[src/rtl/coin_pkg.sv]
// Coin hopper shared definitions: FSM encoding and denominations.
// Shared by the change dispenser and the vending controller.
package coin_pkg;

  localparam int UNIT_CENTS     = 5;
  localparam int DENOM_5_UNITS  = 1;
  localparam int DENOM_10_UNITS = 2;

  typedef enum logic [2:0] {
    IDLE,
    SELECT,
    EJECT,
    WAIT_ACK,
    DONE,
    FAULT
  } state_t;

  typedef enum logic {
    DENOM_5,
    DENOM_10
  } denom_t;

  function automatic int unsigned denom_units(denom_t d);
    return (d == DENOM_10) ? DENOM_10_UNITS : DENOM_5_UNITS;
  endfunction

endpackage

[src/rtl/coin_change_dispenser_if.sv]
// Change-request handshake between vending controller and dispenser.
// A request transfers on a cycle with req_valid && req_ready.
interface coin_change_dispenser_if #(
  parameter int AMT_W = 6
);

  logic             req_valid;
  logic             req_ready;
  logic [AMT_W-1:0] req_units;

  modport master (
    output req_valid,
    output req_units,
    input  req_ready
  );

  modport slave (
    input  req_valid,
    input  req_units,
    output req_ready
  );

endinterface

[src/rtl/coin_ack_timer.sv]
// Hopper acknowledge watchdog: restarted by each eject pulse,
// strobes timeout once ACK_TIMEOUT cycles have elapsed since it.
module coin_ack_timer #(
  parameter int ACK_TIMEOUT = 16
) (
  input  logic clk,
  input  logic rst_n,
  input  logic clear,
  input  logic run,
  output logic timeout
);

  localparam int CW = $clog2(ACK_TIMEOUT + 1);

  logic [CW-1:0] cnt;

  // the eject cycle itself is the first elapsed cycle
  always_ff @(posedge clk or negedge rst_n) begin
    if (!rst_n) begin
      cnt <= '0;
    end else if (clear) begin
      cnt <= CW'(1);
    end else if (run) begin
      cnt <= cnt + CW'(1);
    end
  end

  assign timeout = run && (cnt == CW'(ACK_TIMEOUT - 1));

endmodule

[src/rtl/coin_change_dispenser.sv]
// Coin change dispenser: pays a request with 10/5 coins, one eject at a time.
// Define CHANGE_FALLBACK_EN to pay with 5 coins when the 10 tube is empty.
module coin_change_dispenser
  import coin_pkg::*;
#(
  parameter int AMT_W       = 6,
  parameter int ACK_TIMEOUT = 16,
  parameter int MAX_RETRY   = 2
) (
  input  logic                    clk,
  input  logic                    rst_n,
  coin_change_dispenser_if.slave  req,
  output logic                    eject_5,
  output logic                    eject_10,
  input  logic                    hopper_ack,
  input  logic                    hopper_empty_5,
  input  logic                    hopper_empty_10,
  output logic                    busy,
  output logic                    done,
  output logic                    error,
  output logic [AMT_W-1:0]        paid_units
);

  localparam int RW = $clog2(MAX_RETRY + 2);

  state_t           state;
  denom_t           denom;
  logic [AMT_W-1:0] rem;
  logic [AMT_W-1:0] step;
  logic [RW-1:0]    retry;
  logic             timeout;
  logic             rem_zero;
  logic             rem_big;
  logic             rem_one;
  logic             pick10;
  logic             pick5;

  assign req.req_ready = (state == IDLE);
  assign busy          = (state != IDLE);

  assign step     = AMT_W'(denom_units(denom));
  assign rem_zero = (rem == '0);
  assign rem_big  = (rem >= AMT_W'(DENOM_10_UNITS));
  assign rem_one  = (rem == AMT_W'(DENOM_5_UNITS));
  assign pick10   = rem_big && !hopper_empty_10;

`ifdef CHANGE_FALLBACK_EN
  assign pick5 = (rem_one || (rem_big && hopper_empty_10))
              && !hopper_empty_5;
`else
  assign pick5 = rem_one && !hopper_empty_5;
`endif

  coin_ack_timer #(
    .ACK_TIMEOUT (ACK_TIMEOUT)
  ) u_timer (
    .clk     (clk),
    .rst_n   (rst_n),
    .clear   (state == EJECT),
    .run     (state == WAIT_ACK),
    .timeout (timeout)
  );

  always_ff @(posedge clk or negedge rst_n) begin
    if (!rst_n) begin
      state      <= IDLE;
      denom      <= DENOM_5;
      rem        <= '0;
      retry      <= '0;
      eject_5    <= 1'b0;
      eject_10   <= 1'b0;
      done       <= 1'b0;
      error      <= 1'b0;
      paid_units <= '0;
    end else begin
      eject_5  <= 1'b0;
      eject_10 <= 1'b0;
      done     <= 1'b0;
      unique case (state)
        IDLE: begin
          if (req.req_valid) begin
            rem        <= req.req_units;
            paid_units <= '0;
            error      <= 1'b0;
            retry      <= '0;
            state      <= SELECT;
          end
        end
        SELECT: begin
          unique case (1'b1)
            rem_zero: begin
              done  <= 1'b1;
              state <= DONE;
            end
            pick10: begin
              denom    <= DENOM_10;
              eject_10 <= 1'b1;
              state    <= EJECT;
            end
            pick5: begin
              denom   <= DENOM_5;
              eject_5 <= 1'b1;
              state   <= EJECT;
            end
            default: begin
              error <= 1'b1;
              done  <= 1'b1;
              state <= FAULT;
            end
          endcase
        end
        EJECT: begin
          state <= WAIT_ACK;
        end
        WAIT_ACK: begin
          // an ack landing on the timeout cycle still counts
          if (hopper_ack) begin
            rem        <= rem - step;
            paid_units <= paid_units + step;
            retry      <= '0;
            state      <= SELECT;
          end else if (timeout) begin
            if (retry < RW'(MAX_RETRY)) begin
              retry    <= retry + RW'(1);
              eject_5  <= (denom == DENOM_5);
              eject_10 <= (denom == DENOM_10);
              state    <= EJECT;
            end else begin
              error <= 1'b1;
              done  <= 1'b1;
              state <= FAULT;
            end
          end
        end
        DONE, FAULT: begin
          state <= IDLE;
        end
        default: begin
          state <= IDLE;
        end
      endcase
    end
  end

endmodule
[src/flat_wrapper.sv]
// flat-port wrapper written by rule: the top's interface ports become plain ports
module coin_change_dispenser_flat import coin_pkg::*;
#(
  parameter int AMT_W       = 6,
  parameter int ACK_TIMEOUT = 16,
  parameter int MAX_RETRY   = 2
)
  (clk, rst_n, eject_5, eject_10, hopper_ack, hopper_empty_5, hopper_empty_10, busy, done, error, paid_units, req_req_valid, req_req_units, req_req_ready);
  coin_change_dispenser_if #(.AMT_W(AMT_W)) req_i ();
  input  logic clk;
  input  logic rst_n;
  output logic eject_5;
  output logic eject_10;
  input  logic hopper_ack;
  input  logic hopper_empty_5;
  input  logic hopper_empty_10;
  output logic busy;
  output logic done;
  output logic error;
  output logic [AMT_W-1:0] paid_units;
  input wire logic [$bits(req_i.req_valid)-1:0] req_req_valid;
  input wire logic [$bits(req_i.req_units)-1:0] req_req_units;
  output wire logic [$bits(req_i.req_ready)-1:0] req_req_ready;
  assign req_i.req_valid = req_req_valid;
  assign req_i.req_units = req_req_units;
  assign req_req_ready = req_i.req_ready;
  coin_change_dispenser #(.AMT_W(AMT_W), .ACK_TIMEOUT(ACK_TIMEOUT), .MAX_RETRY(MAX_RETRY)) u_core (.clk(clk), .rst_n(rst_n), .req(req_i), .eject_5(eject_5), .eject_10(eject_10), .hopper_ack(hopper_ack), .hopper_empty_5(hopper_empty_5), .hopper_empty_10(hopper_empty_10), .busy(busy), .done(done), .error(error), .paid_units(paid_units));
endmodule
[config.mk]
export PLATFORM = ihp-sg13g2
export DESIGN_NAME = coin_change_dispenser_flat
export DESIGN_NICKNAME = d
export VERILOG_FILES = /design/src/rtl/coin_pkg.sv /design/src/rtl/coin_change_dispenser_if.sv /design/src/rtl/coin_ack_timer.sv /design/src/rtl/coin_change_dispenser.sv /design/src/flat_wrapper.sv
export SDC_FILE = /design/constraint.sdc
export NUM_CORES = 1
export LEC_CHECK = 0
export BUFFER_PORTS_ARGS = -buffer_cell sg13g2_buf_2
export CAP_MARGIN = 5
export CORE_MARGIN = 20
export CORE_UTILIZATION = 57
export DETAILED_ROUTE_END_ITERATION = 8
export PLACE_DENSITY = 0.81
export REMOVE_ABC_BUFFERS = 1
export SKIP_LAST_GASP = 1
export SYNTH_ARGS = -nofsm -noshare
export SYNTH_HDL_FRONTEND = slang
export SYNTH_SLANG_ARGS = --single-unit
[constraint.sdc]
create_clock -name clk -period 1.4 [get_ports clk]
set_clock_uncertainty 0.15 [all_clocks]
set_input_delay 0.21 -clock clk [delete_from_list [all_inputs] [get_ports clk]]
set_output_delay 0.21 -clock clk [all_outputs]
set_load 0.03 [all_outputs]
==> results.json <==
{
  "grt_overflow": 0,
  "ioPinCount": 24,
  "worst_setup_path_start_kind": "flip-flop",
  "hold_class": "primary input to flip-flop",
  "cts_resized": 0,
  "syn2layout_area_growth_pct": 8.464,
  "drv_fanout": 0,
  "detail_route.wl_per_cell_um": 24.13,
  "grt_usage_pct": 6.055,
  "synth_area_leader_cell": "dfrbpq_1",
  "critPathRequiredTime_ns": 1.36,
  "avgSynthCellArea_um2": 15.19,
  "antenna_found_initial": 0,
  "relSlewSlack_pct": 89.91,
  "cp.arrival_ns": 1.30,
  "ant_nets": 0,
  "synthTopCellsByArea": "dfrbpq_1 48%, o21ai_1 8.9%, nor2_1 5.0%",
  "rows": 17,
  "taps": 0,
  "crit_type": "flip-flop to flip-flop",
  "stdcell_area_um2": 2999,
  "ir_worst_vdd_uv": 9363,
  "clkLatencyLatePin_ns": 0.21,
  "die-area_um2": 12020,
  "die_h_um": 109.7,
  "slew_viol_final": 0,
  "ys_ff_latch": 27,
  "cts_num_sinks": 27,
  "clkTransAtPathRegs_ns": 0.07,
  "finalNonFillerCells": 215,
  "grt_start_max_net_pins": 9,
  "dpl.hpwl_um": 4144,
  "drive_above_1_share_pct": 14.88,
  "n_fill_cell": 231,
  "diodes": 0,
  "cts-root-buf": "buf_2",
  "postCtsSetupRepairBufs": 0,
  "setup_viol": 0,
  "place_inst": 209,
  "hold_viol_final": 0,
  "avgViaCountPerCell": 6.530,
  "cts.path.max_buffers": 2,
  "final_cell_mix": "30 x buf_2, 27 x o21ai_1, 27 x dfrbpq_1",
  "layout_commonest_cell": "buf_2",
  "critPathCaptureType": "flip-flop",
  "drc_errors": 0,
  "grt_pass1_wl_um": 8114,
  "run_status": "finished, final reports clean",
  "drt-total-wl_um": 5187,
  "io_buffers": 23,
  "initial_core_util_pct": 62.25,
  "fmax_mhz": 746.8,
  "synth_cell_types": 26,
  "maxCapViolCount": 0,
  "num_vias": 1404,
  "drtIter0Drc": 116,
  "die_w_um": 109.7,
  "first_global_vias": 1322,
  "netlist_instances": 182,
  "timing.final.crit_share_pct": 95.64,
  "leakagePower_nw": 103.5,
  "power_density_nw_per_um2": 948.8,
  "nets": 228,
  "synth_top_area_share_pct": 47.84,
  "cp_max_fo": 7,
  "dr.pass1.iters": 4,
  "tightest_slew_ns": 0.2530,
  "seq_area_frac_synth_pct": 47.84,
  "htreeDepth": 2,
  "syn-cell-area_um2": 2765,
  "cts_buffers": 5,
  "cts_hold_buf": 0,
  "ys.flop_type": "dfrbpq_1",
  "gp_congestion": 0.4924,
  "period_minus_slack_ns": 1.339,
  "ys_warn_count": 1,
  "cts_tree": "built",
  "coreArea_um2": 4442,
  "dpl_cell_area_um2": 2939
}
## cell usage after synthesis (2+ instances only)
cell / count
nand2b_1: 10
nor3_1: 8
and2_1: 3
nor2b_1: 9
nand3b_1: 2
nor2_1: 19
a21o_1: 8
nand2_1: 11
a21oi_1: 13
buf_1: 3
o21ai_1: 27
inv_1: 10
nand3_1: 7
nor4_1: 2
nand4_1: 3
buf_4: 2
or2_1: 3
buf_8: 3
a22oi_1: 6
dfrbpq_1: 27
## worst max-delay path, cell delays in order (launching register included)
cell and delay (ns):
dfrbpq_1 0.26, nand4_1 0.26, nor2_1 0.23, a21o_1 0.16
a21oi_1 0.06, a21o_1 0.11
## stage by stage
step	hold slack, ns	setup TNS, ns	setup WS, ns	total power [mW]	utilization [%]
2_1_floorplan	0.1312	-0.6583	-0.1166	2.277	-
3_3_place_gp	0.1524	0	0.1496	2.565	66.18
3_5_place_dp	0.1540	0	0.1119	2.628	66.18
4_1_cts	0.05852	0	0.08069	2.844	67.32
5_1_grt	0.04986	-0.04158	-0.02618	3.011	67.52
6_report	0.06273	0	0.06100	2.846	67.52
## layout make-up
class                      count  area [µm²]  area share (%)
inverter                      10       54.43           1.815
clock buffer                   5       45.36           1.512
clock inverter                 1       5.443          0.1815
sequential                    27        1323           44.10
multi-input combinational    136        1265           42.17
timing repair buffer          36       306.6           10.22
## power breakdown
group / internal [mW] / total [mW] / switching, mW
Combinational: 0.412 / 1.02 / 0.612
Clock: 0.0741 / 0.228 / 0.153
Sequential: 1.41 / 1.59 / 0.181
Total: 1.90 / 2.85 / 0.946
## final timing paths
path                                        from                   end  slack (ns)  depth (start not counted)
max in group asynchronous                  rst_n        u_core.eject_5        0.69                          2
max                        u_core.u_timer.cnt[0]       u_core.state[1]        0.06                          5
min in group asynchronous                  rst_n  u_core.paid_units[3]        0.10                          1
min reg2reg                 u_core.paid_units[0]  u_core.paid_units[0]        0.17                          2
min                             req_req_units[1]         u_core.rem[1]        0.06                          3
max reg2reg                u_core.u_timer.cnt[0]       u_core.state[1]        0.06                          5
## state kept, by name (all words and copies together), names as in the netlist
signal              flops
u_core.retry            2
u_core.u_timer.cnt      5
u_core.denom            1
u_core.rem              6
u_core.error            1
u_core.done             1
u_core.paid_units       6
u_core.eject_10         1
u_core.state            3
u_core.eject_5          1
## per-layer routing
metal,routed length [µm],global-route usage [%],vias to the layer above
Metal3,2097,8.840,71
Metal2,2633,15.76,618
Metal5,0,0,-
Metal4,455,0.5924,0
Metal1,-,-,715
## cell families (layout without fill, tap and decap cells)
logic type      count (synthesis)  in the layout  synth area share (%)
simple gates                   80             80                 25.26
xor+xnor                        1              1                0.5250
buf+inv                        19             52                 6.693
compound gates                 55             55                 19.68
flops                          27             27                 47.84
Power figures use the tool's default switching activity.
